[src/rtl/i8mac_seq.sv]
// Job sequencer for an NCH-lane int8 MAC array: clear, accumulate LEN operands, drain, collect.
// Optional build macro SEQ_PERF_EN adds a 32-bit stall counter output (stall_cnt_o).
module i8mac_seq #(
    parameter int unsigned NCH = 8,
    parameter int unsigned AW  = 20,
    parameter int unsigned LW  = 16
) (
    input  logic             clk_i,
    input  logic             reset_i,
    input  logic             start_i,
    input  logic [LW-1:0]    len_i,
    input  logic [LW-1:0]    npix_i,
    input  logic [AW-1:0]    in_base_i,
    input  logic [AW-1:0]    in_stride_i,
    output logic [AW-1:0]    in_addr_o,
    output logic [AW-1:0]    fil_addr_o,
    input  logic             mem_rdy_i,
    output logic             mac_xreset_o,
    output logic [NCH-1:0]   mac_rdy_o,
    output logic [NCH-1:0]   mac_aen_o,
    output logic [NCH-1:0]   mac_acl_o,
    output logic [NCH-1:0]   mac_ivalid_o,
    input  logic [NCH-1:0]   mac_acvalid_i,
    input  logic [NCH*8-1:0] mac_accd_i,
    output logic [NCH*8-1:0] out_data_o,
    output logic             out_valid_o,
    input  logic             out_ready_i,
    output logic             busy_o,
    output logic             done_o
`ifdef SEQ_PERF_EN
    ,
    output logic [31:0]      stall_cnt_o
`endif
);

    typedef enum logic [2:0] {
        StIdle, StClear, StAcc, StD1, StD2, StD3, StD4, StCollect
    } state_e;

    state_e             state_q, state_d;
    logic [LW-1:0]      len_q, len_d;
    logic [LW-1:0]      npix_q, npix_d;
    logic [LW-1:0]      k_q, k_d;
    logic [LW-1:0]      pix_q, pix_d;
    logic [AW-1:0]      stride_q, stride_d;
    logic [AW-1:0]      pix_base_q, pix_base_d;
    logic [AW-1:0]      in_addr_q, in_addr_d;
    logic [AW-1:0]      fil_addr_q, fil_addr_d;
    logic [NCH*8-1:0]   out_data_q, out_data_d;
    logic               out_valid_q, out_valid_d;
    logic               done_q, done_d;
    logic               last_k, last_pix, job_ok;
    logic               rdy, aen, acl, ivalid;

    assign last_k   = (k_q == len_q - LW'(1));
    assign last_pix = (pix_q == npix_q - LW'(1));
    assign job_ok   = (len_i != '0) && (npix_i != '0);

    always_ff @(posedge clk_i) begin
        if (reset_i) begin
            state_q <= StIdle;
        end else begin
            state_q <= state_d;
        end
    end

    always_comb begin
        state_d = state_q;
        unique case (state_q)
            StIdle:    if (start_i && job_ok) state_d = StClear;
            StClear:   state_d = StAcc;
            StAcc:     if (mem_rdy_i && last_k) state_d = StD1;
            StD1:      state_d = StD2;
            StD2:      state_d = StD3;
            // Hold the lane pipeline until the previous result has been taken
            StD3:      if (!out_valid_q) state_d = StD4;
            StD4:      state_d = StCollect;
            StCollect: state_d = last_pix ? StIdle : StAcc;
            default:   state_d = StIdle;
        endcase
    end

    always_comb begin
        rdy    = 1'b0;
        aen    = 1'b0;
        acl    = 1'b0;
        ivalid = 1'b0;
        unique case (state_q)
            StClear: begin
                rdy = 1'b1;
                acl = 1'b1;
            end
            StAcc: begin
                aen    = 1'b1;
                rdy    = mem_rdy_i;
                ivalid = mem_rdy_i;
            end
            StD1, StD2: rdy = 1'b1;
            StD3:       rdy = !out_valid_q;
            StD4: begin
                rdy = 1'b1;
                acl = 1'b1;
            end
            default: ;
        endcase
    end

    assign mac_rdy_o    = {NCH{rdy}};
    assign mac_aen_o    = {NCH{aen}};
    assign mac_acl_o    = {NCH{acl}};
    assign mac_ivalid_o = {NCH{ivalid}};
    assign mac_xreset_o = !reset_i;
    assign busy_o       = (state_q != StIdle);

    always_comb begin
        len_d       = len_q;
        npix_d      = npix_q;
        stride_d    = stride_q;
        pix_base_d  = pix_base_q;
        k_d         = k_q;
        pix_d       = pix_q;
        out_data_d  = out_data_q;
        out_valid_d = out_valid_q;
        done_d      = 1'b0;
        if (out_valid_q && out_ready_i) out_valid_d = 1'b0;
        unique case (state_q)
            StIdle: begin
                if (start_i) begin
                    len_d      = len_i;
                    npix_d     = npix_i;
                    stride_d   = in_stride_i;
                    pix_base_d = in_base_i;
                    k_d        = '0;
                    pix_d      = '0;
                    done_d     = !job_ok;
                end
            end
            StAcc: begin
                if (mem_rdy_i) k_d = last_k ? '0 : k_q + LW'(1);
            end
            StCollect: begin
                out_data_d  = mac_accd_i;
                out_valid_d = 1'b1;
                if (last_pix) begin
                    done_d = 1'b1;
                end else begin
                    pix_d      = pix_q + LW'(1);
                    pix_base_d = pix_base_q + stride_q;
                end
            end
            default: ;
        endcase
        in_addr_d  = pix_base_d + AW'(k_d);
        fil_addr_d = AW'(k_d);
    end

    always_ff @(posedge clk_i) begin
        if (reset_i) begin
            len_q       <= '0;
            npix_q      <= '0;
            stride_q    <= '0;
            pix_base_q  <= '0;
            k_q         <= '0;
            pix_q       <= '0;
            in_addr_q   <= '0;
            fil_addr_q  <= '0;
            out_data_q  <= '0;
            out_valid_q <= 1'b0;
            done_q      <= 1'b0;
        end else begin
            len_q       <= len_d;
            npix_q      <= npix_d;
            stride_q    <= stride_d;
            pix_base_q  <= pix_base_d;
            k_q         <= k_d;
            pix_q       <= pix_d;
            in_addr_q   <= in_addr_d;
            fil_addr_q  <= fil_addr_d;
            out_data_q  <= out_data_d;
            out_valid_q <= out_valid_d;
            done_q      <= done_d;
        end
    end

    assign in_addr_o   = in_addr_q;
    assign fil_addr_o  = fil_addr_q;
    assign out_data_o  = out_data_q;
    assign out_valid_o = out_valid_q;
    assign done_o      = done_q;

`ifdef SEQ_PERF_EN
    logic [31:0] stall_cnt_q, stall_cnt_d;

    always_comb begin
        stall_cnt_d = stall_cnt_q;
        if (state_q == StIdle && start_i) begin
            stall_cnt_d = '0;
        end else if (((state_q == StAcc && !mem_rdy_i) || (state_q == StD3 && out_valid_q))
                     && (stall_cnt_q != 32'hFFFF_FFFF)) begin
            stall_cnt_d = stall_cnt_q + 32'd1;
        end
    end

    always_ff @(posedge clk_i) begin
        if (reset_i) begin
            stall_cnt_q <= '0;
        end else begin
            stall_cnt_q <= stall_cnt_d;
        end
    end

    assign stall_cnt_o = stall_cnt_q;
`endif

    // Every lane must present its result in the collect cycle
    acvalid_in_collect: assert property (@(posedge clk_i) disable iff (reset_i)
        (state_q == StCollect) |-> (&mac_acvalid_i));

endmodule
[config.mk]
export PLATFORM = asap7
export DESIGN_NAME = i8mac_seq
export DESIGN_NICKNAME = d
export VERILOG_FILES = /design/src/rtl/i8mac_seq.sv
export SDC_FILE = /design/constraint.sdc
export NUM_CORES = 1
export LEC_CHECK = 0
export BUFFER_PORTS_ARGS = -buffer_cell BUFx2_ASAP7_75t_R
export CAP_MARGIN = 20
export CORE_MARGIN = 1
export CORE_UTILIZATION = 55
export CORNER = TC
export DETAILED_ROUTE_END_ITERATION = 10
export HOLD_SLACK_MARGIN = 10.0
export PLACE_DENSITY_LB_ADDON = 0.15
export REMOVE_ABC_BUFFERS = 1
export SYNTH_ARGS = -nofsm -noshare
export SYNTH_HDL_FRONTEND = slang
export SYNTH_SLANG_ARGS = --single-unit
[constraint.sdc]
# times in ps, capacitances in fF
create_clock -name clk_i -period 820 [get_ports clk_i]
set_input_delay 164 -clock clk_i [delete_from_list [all_inputs] [get_ports clk_i]]
set_output_delay 164 -clock clk_i [all_outputs]
set_load 2 [all_outputs]
==> results of run 1 <==
==> cell usage after synthesis (9+ instances only) <==
cell      instances  share of area, %
INVx1           161               3.8
BUFx2           125               4.9
OR3x1            48               2.3
AND4x1           19               1.0
XNOR2x2          48               4.1
OAI21x1          18               1.1
AO21x1           69               3.2
NOR3x1           10              0.86
NOR2x1           45               2.1
OR4x1            17              0.93
OA211x2         131               8.2
AOI22x1           9              0.70
NAND2x1         103               4.8
OA31x2           12               1.4
DFFHQNx1        193                30
AOI21x1          21               1.3
AO31x2           11               1.4
NAND3x1          13               1.1
AND3x1           55               2.6
OR2x2            91               4.3
OR5x1            10              0.63
OA21x2           40               2.2
AND2x2           85               4.0
XOR2x2           46               4.0
MAJx2            25               1.8
==> cell usage in the layout (no fill, tap or decap), types with 10 or more instances in the layout <==
master / synthesis / layout
OA31x2: 12 / 12
AO21x1: 69 / 69
AND4x1: 19 / 19
NOR3x1: 10 / 10
INVx1: 161 / 160
MAJx2: 25 / 25
AOI21x1: 21 / 21
XOR2x2: 46 / 46
NOR2x1: 45 / 45
BUFx3: 2 / 10
OR2x2: 91 / 91
OR5x1: 10 / 10
OA211x2: 131 / 131
AO31x2: 11 / 11
OR4x1: 17 / 17
AND3x1: 55 / 55
DFFHQNx1: 193 / 193
BUFx2: 125 / 277
OAI21x1: 18 / 18
BUFx10: 0 / 18
NAND3x1: 13 / 13
XNOR2x2: 48 / 48
OR3x1: 48 / 48
OA21x2: 40 / 40
NAND2x1: 103 / 103
AND2x2: 85 / 85
==> logic make-up after synthesis <==
group                      synth area share [%]
and+or+nand+nor                            25.6
AOI/OAI and AO/OA                          24.3
buffers and inverters                      9.40
DFF                                        30.2
xor gates and xnor gates                   8.46
adders and majority gates                  2.09
other                                    0.0235
==> per-layer routing <==
metal	global-route usage [%]	part of all wire, %
M7	0	0
M6	0	0
M5	3.30	5.1
M4	4.52	11
M3	23.2	47
M2	25.3	37
==> worst register-to-register path: stages (launching register included) <==
cell and delay, ps:
DFFHQNx1 79, AND4x1 72, AND4x1 44, XNOR2x2 40, AO221x2 40, NOR3x1 38
AO21x2 55, BUFx3 45, OR3x1 33, AND3x1 35, XNOR2x2 43, OR4x1 42
OAI21x1 24, AOI221x1 37, OA211x2 41, AO21x2 26
==> sequential cells by signal (all words and copies together), names as in the netlist <==
name	cells
done_o	1
fil_addr_o	16
in_addr_o	20
len_q	16
npix_q	16
out_data_o	64
out_valid_o	1
pix_base_q	20
pix_q	16
state_q	3
stride_q	20
==> per-stage QoR <==
step,TNS [ps],hold WS (ps)
floorplan,-3430,68.8
global placement,0,72.0
detailed placement,0,72.5
CTS,0,72.5
global route,0,76.9
finish,0,73.2
==> layout make-up <==
class,instances,area share (%)
Inverter,162,3.43
Clock inverter,9,0.849
Clock buffer,23,2.33
Multi-Input combinational cell,1000,54.2
Sequential cell,193,27.1
Tap cell,134,1.88
Timing Repair Buffer,286,10.1
Tie cell,4,0.0842
==> worst min-delay path by stage <==
stage | start | end | slack [ps]
after floorplan | pix_base_q[19] | pix_base_q[19] | 69
after global placement | pix_base_q[19] | pix_base_q[19] | 72
after detailed placement | pix_base_q[19] | pix_base_q[19] | 72
after CTS | pix_base_q[19] | pix_base_q[19] | 72
after global routing | out_data_o[40] | out_data_o[40] | 77
final | pix_base_q[19] | pix_base_q[19] | 73
==> power by group <==
group	internal (µW)	switching, µW	total [µW]
Sequential	318	35.8	354
Combinational	175	172	347
Clock	130	113	243
==> metrics.md, run 1 <==
| Metric | Value |
|---|---|
| Final setup vio count | `0` |
| Clk_skew | `7.54 ps` |
| Drt total wl | `4040 µm` |
| Instance area at placement | `approximately 200 µm²` |
| CP max stage cell | `DFFHQNx1` |
| Grt total ovfl | `0` |
| Final Cycle Share | `85.6%` |
| Max-cap viol count | `0` |
| Number of port buffers | `276` |
| Hold Path Depth | `3` |
| Root buf cell | `BUFx4` |
| Worst-path maximum fanout | `14` |
| Final core utilization | `62.5%` |
| Synthesis-to-finish area growth | `11.4%` |
| FILL cells | `1,897` |
| FMAX | `~1.4 GHz` |
| PnR worst setup slack | `118 ps` |
| Gr usage total | `11.5%` |
| Final Cell Area | `208 µm²` |
| Power, Total | `944 µW` |
| Ratio of cells with drive above 1 in the final layout | `49.6%` |
| Status | `finished clean` |
| Vias | `roughly 14,000` |
| Kind of critical path | `reg2reg` |
| Post-route ant nets | `0` |
| CP Depth | `15` |
| HP Class | `reg2reg` |
| FF+latch area | `56.3 µm²` |
| Area of the multi-input gates | `between 100 and 150 µm²` |
| Setup bufs post-CTS | `0` |
| Filler-free cell count of the finished design | `~1,800` |
| Routability cong. | `roughly 0.57` |
| Via density | `roughly 7.6` |
| Post-synth ARST share | `0%` |
| R2R Setup Slk | `between 100 and 150 ps` |
| CP Capture Point | `in_addr_o[19]` |
| CP Capture Type | `flip-flop` |
| Routed wl M3 | `between 1500 and 2000 µm` |
| FF-to-FF Start | `npix_q[1]` |
| Reg2reg end | `in_addr_o[19]` |
| M2 WL | `1490 µm` |
| Largest net degree at the start of global routing | `91` |
| Antenna Diode Count | `0` |
| Worst skew pair latency | `90 ps` |
| Initial Util | `between 50% and 60%` |
| Nature of the critical path startpoint | `flip-flop` |
| Worst slew margin | `35.8%` |
| Cell variety after synth | `slightly below 50` |
| CP max stage delay | `between 70 and 80 ps` |
| Vias in the first global route | `12,600` |
| DP Worst Slack | `117 ps` |
| Worst Reg-to-Reg Cells | `15` |
| WP data arrival | `slightly below 800 ps` |
| Fin nets | `1,816` |
| CORE AREA | `roughly 330 µm²` |
| Wire length of the first global-routing pass | `~6000 µm` |
| # hold bufs at CTS | `0` |
| Num ports | `289` |
| Min Tclk post-route | `between 700 and 800 ps` |
| TritonCTS buffer count | `17` |
| CTS tree | `done` |
| Post-Synthesis Mean Instance Area | `0.125 µm²` |
| Die width | `20.4 µm` |
| Die Area | `417 µm²` |
| M4 wire length | `around 430 µm` |
| RSZ-0062 raised after global routing | `false` |
| Pwr dens | `around 4500 nW/µm²` |
| Clock-pin slew on the worst setup and hold paths | `21 ps` |
| Sequential element share of the synthesized area | `30.2%` |
| Peak VDD IR | `0.00156 V` |
| Detail Placement HPWL | `3060 µm` |
| Synth Flop Type | `DFFHQNx1` |
| Post-Place Cells | `between 1,500 and 2,000` |
| Post-synthesis sequential element count | `around 190` |
| Leak Pwr | `0.197 µW` |
| Worst Tran Pin Value | `205 ps` |
| Die H | `20.4 µm` |
| Bufs and invs on worst path | `1` |
| Resize count post-CTS | `0` |
| Netlist Area Pre-Place | `186 µm²` |
| Crit-path cells | `AND4x1, AND4x1, XNOR2x2, AO221x2, NOR3x1, AO21x2, BUFx3, OR3x1, AND3x1, XNOR2x2, OR4x1, OAI21x1, AOI221x1, OA211x2, AO21x2` |
| Final Hold Viols | `0` |
| Pre-Repair DR Iteration Count | `4` |
| CTS sink count | `193` |
| # H-tree levels | `4` |
| Largest delay contributor family on the critical path | `simple AND/OR/NAND/NOR gates` |
| Req. time, crit path | `901 ps` |
| Wire per inst | `around 2.2 µm` |
| Post-Synthesis Cells | `1,490` |
| CP startpoint | `npix_q[1]` |
| DR DRC count | `0` |
| Pins Over Slew Limit | `0` |
| Drt initial violations | `between 200 and 300` |
| Synth warn | `1` |
| Max Root-Sink Buffers | `2` |
| Number of placement rows | `67` |
No activity file was read; power rests on OpenSTA's default activity.
==> inputs of run 2 (changes only) <==
ABC_AREA = 1   (was unset)
GPL_TIMING_DRIVEN = 0   (was unset)
==> run 2 against run 1 <==
  * Via count decreased by 1.1%
  * Combinational power down 22%
  * Fmax fell by 3.1%
  * Final area up 3.7%
  * First-iteration DRC count shrank 11%
  * Register-to-register slack got worse by 23 ps
  * Sequential power down 8.5%
  * Largest power group unchanged
  * Highest routed layer unchanged
  * Clock power decreased by 11%
  * Utilization rose by 0.79 points
  * Largest cell class unchanged
  * Sequential share of layout area fell by 0.96 points
==> metrics.md, run 2 <==
| Metric | Value |
|---|---|
| Status | `finished clean` |
| FILL cells | `1,921 (+1.3%)` |
| Commonest non-fill, non-tap cell in the layout | `BUFx2` |
| Setup bufs post-CTS | `0 (unchanged)` |
| Req. time, crit path | `893 ps (-8 ps)` |
| Kind of critical path | `reg2reg` |
| Most frequent cell after synthesis | `INVx1` |
| M2 Resource Use GR | `23.5% (-1.8 points)` |
| # H-tree levels | `4 (unchanged)` |
| Clk_skew | `7.11 ps (-0.429 ps)` |
| Post-synth top area cell | `DFFHQNx1` |
| Vias | `13,600 (-1.1%)` |
| Post-Synthesis Mean Instance Area | `0.117 µm² (-6.4%)` |
| Via density | `6.85 (-9.5%)` |
| Worst Reg-to-Reg Cells | `15 (unchanged)` |
| M2 WL | `1450 µm (-2.7%)` |
| Number of port buffers | `276 (unchanged)` |
| Nature of the critical path startpoint | `flip-flop` |
| Final Cycle Share | `88.4% (+2.8 points)` |
| DR DRC count | `0 (unchanged)` |
| M4 wire length | `360 µm (-16%)` |
| Wire length of the first global-routing pass | `6150 µm (-0.45%)` |
| Min Tclk post-route | `725 ps (+22.8 ps)` |
| Most frequent cells in the layout | `277 x BUFx2, 257 x INVx1, 193 x DFFHQNx1, 176 x OA21x2, 165 x NAND2x1` |
| CORE AREA | `340 µm² (+2.4%)` |
| Pins Over Slew Limit | `0 (unchanged)` |
| Area contributors post-synth | `DFFHQNx1 30%, OA21x2 9.5%, NAND2x1 7.6%` |
| Pre-Repair DR Iteration Count | `4 (unchanged)` |
| FMAX | `1.38 GHz (-3.1%)` |
| Ratio of cells with drive above 1 in the final layout | `41.2% (-8.4 points)` |
| Area of the multi-input gates | `115 µm² (+2.0%)` |
| Synth warn | `1 (unchanged)` |
| Commonest cells post-synth | `260 x INVx1, 193 x DFFHQNx1, 176 x OA21x2` |
| Pwr dens | `3760 nW/µm² (-17%)` |
| Grt peak-use layer | `M2` |
| Die width | `20.6 µm (+0.84%)` |
| Post-synth ARST share | `0% (unchanged)` |
| Final Hold Viols | `0 (unchanged)` |
| Root buf cell | `BUFx4` |
| Cell variety after synth | `39 (-20%)` |
| Max FFs per register | `64 (unchanged)` |
| Sequential element share of the synthesized area | `29.6% (-0.56 points)` |
| Peak VDD IR | `0.00148 V (-5.3%)` |
| WP data arrival | `798 ps (+15 ps)` |
| CP Capture Type | `flip-flop` |
| Max Root-Sink Buffers | `2 (unchanged)` |
| Largest net degree at the start of global routing | `79 (-13%)` |
| CTS tree | `done` |
| Worst-path maximum fanout | `45 (+31)` |
| Initial Util | `55.9% (-0.28 points)` |
| Worst slew margin | `33.5% (-2.3 points)` |
| Routed wl M3 | `1880 µm (-1.4%)` |
| Vias in the first global route | `13,100 (+3.9%)` |
| M3 Use GR | `22.4% (-0.78 points)` |
| Final core utilization | `63.3% (+0.79 points)` |
| Post-synthesis sequential element count | `193 (unchanged)` |
| Die H | `20.6 µm (+0.84%)` |
| Drt total wl | `3880 µm (-4.0%)` |
| Number of placement rows | `68 (+1.5%)` |
| Clock-pin slew on the worst setup and hold paths | `20 ps (about the same)` |
| Antenna Diode Count | `0 (unchanged)` |
| Gr usage total | `11.0% (-0.50 points)` |
| Worst Tran Pin Value | `213 ps (+7.32 ps)` |
| M4 Use GR | `4.41% (-0.11 points)` |
| Synthesis-to-finish area growth | `13.4%` |
| Resize count post-CTS | `1 (+1)` |
| Die Area | `424 µm² (+1.7%)` |
| FF+latch area | `56.3 µm² (unchanged)` |
| CTS sink count | `193 (unchanged)` |
| Worst skew pair latency | `89 ps (about the same)` |
| Min Hold Slack | `57.0 ps (-16.2 ps)` |
| Post-Synthesis Cells | `1,622 (+8.9%)` |
| TritonCTS buffer count | `17 (unchanged)` |
| Final setup vio count | `0 (unchanged)` |
| # hold bufs at CTS | `0 (unchanged)` |
| RSZ-0062 raised after global routing | `false` |
| Leak Pwr | `0.204 µW (+3.8%)` |
| Netlist Area Pre-Place | `190 µm² (+1.9%)` |
| Synth Flop Type | `DFFHQNx1` |
| Fin nets | `1,983 (+9.2%)` |
| Routability cong. | `0.562 (-1.6%)` |
| Share of the synthesized area in the top cell type | `29.6% (-0.56 points)` |
| Wire per inst | `1.96 µm (-12%)` |
| Max-cap viol count | `0 (unchanged)` |
| Hold Path Depth | `1 (-2)` |
| Grt total ovfl | `0 (unchanged)` |
| Post-route ant nets | `0 (unchanged)` |
| Num ports | `289 (unchanged)` |
| Detail Placement HPWL | `3040 µm (-0.45%)` |
| HP Class | `reg2reg` |
| Drt initial violations | `224 (-11%)` |
run 2: cell types whose count changed after synthesis, sizes merged, moves of 48 or more:
cell and delta:
OA211 -85, OA21 +136, NOR2 +101, INV +103, AOI21 +62, OAI21 +48, NAND2 +69, OR2 -86
run 2: report_power, final:
group	internal (µW)	switching (µW)
sequential	304	19.6
clock	104	112
combinational	123	146
run 2: path summary, 6_finish.rpt:
check | startpoint | to | slack (ps)
worst min-delay path | stride_q[4] | stride_q[4] | 57
worst min register to register | stride_q[4] | stride_q[4] | 57
worst max-delay path | state_q[1] | in_addr_o[10] | 95
worst max register to register | state_q[1] | in_addr_o[10] | 95
run 2: critical path, cell delays in order, from the launching register on:
cell	delay [ps]
DFFHQNx1	74
INVx1	37
NOR2x1	83
AND2x2	93
INVx3	64
BUFx16f	46
BUFx24	33
NAND3x1	36
NAND2x2	23
XOR2x2	42
NOR2x1	21
NAND3x1	25
AOI21x1	24
INVx1	26
AO21x1	22
AND3x2	27
run 2: through the flow:
stage	area, µm²	power (µW)	setup slack (ps)	cells	setup TNS (ps)
final	215	809	95.0	1980	0
after global routing	215	834	60.4	1980	0
after floorplan	183	558	-90.2	1529	-772
after global placement	207	605	-388	1941	-26112
after CTS	215	813	86.2	1980	0
after detailed placement	209	603	-0.550	1948	-0.550
run 2: routing by layer:
metal / up-vias / share of wire (%)
M1: 5552 / -
M2: 7211 / 37
M3: 622 / 49
M4: 185 / 9.3
M5: 0 / 4.6
M6: 0 / 0
M7: - / 0
run 2: final cells by class:
| cell class | count | share of cell area, % |
|---|---|---|
| Sequential cell | 193 | 26.1 |
| Timing Repair Buffer | 283 | 10.4 |
| Clock buffer | 21 | 1.80 |
| Inverter | 265 | 5.48 |
| Tie cell | 4 | 0.0813 |
| Clock inverter | 11 | 0.921 |
| Tap cell | 136 | 1.84 |
| Multi-Input combinational cell | 1067 | 53.3 |
run 2: logic make-up after synthesis:
group / synth area share (%)
compound gates: 25.4
xor+xnor: 9.07
fa+ha+maj: 0.391
buf+inv: 9.92
flops: 29.6
other cells: 0.0230
simple gates: 25.5
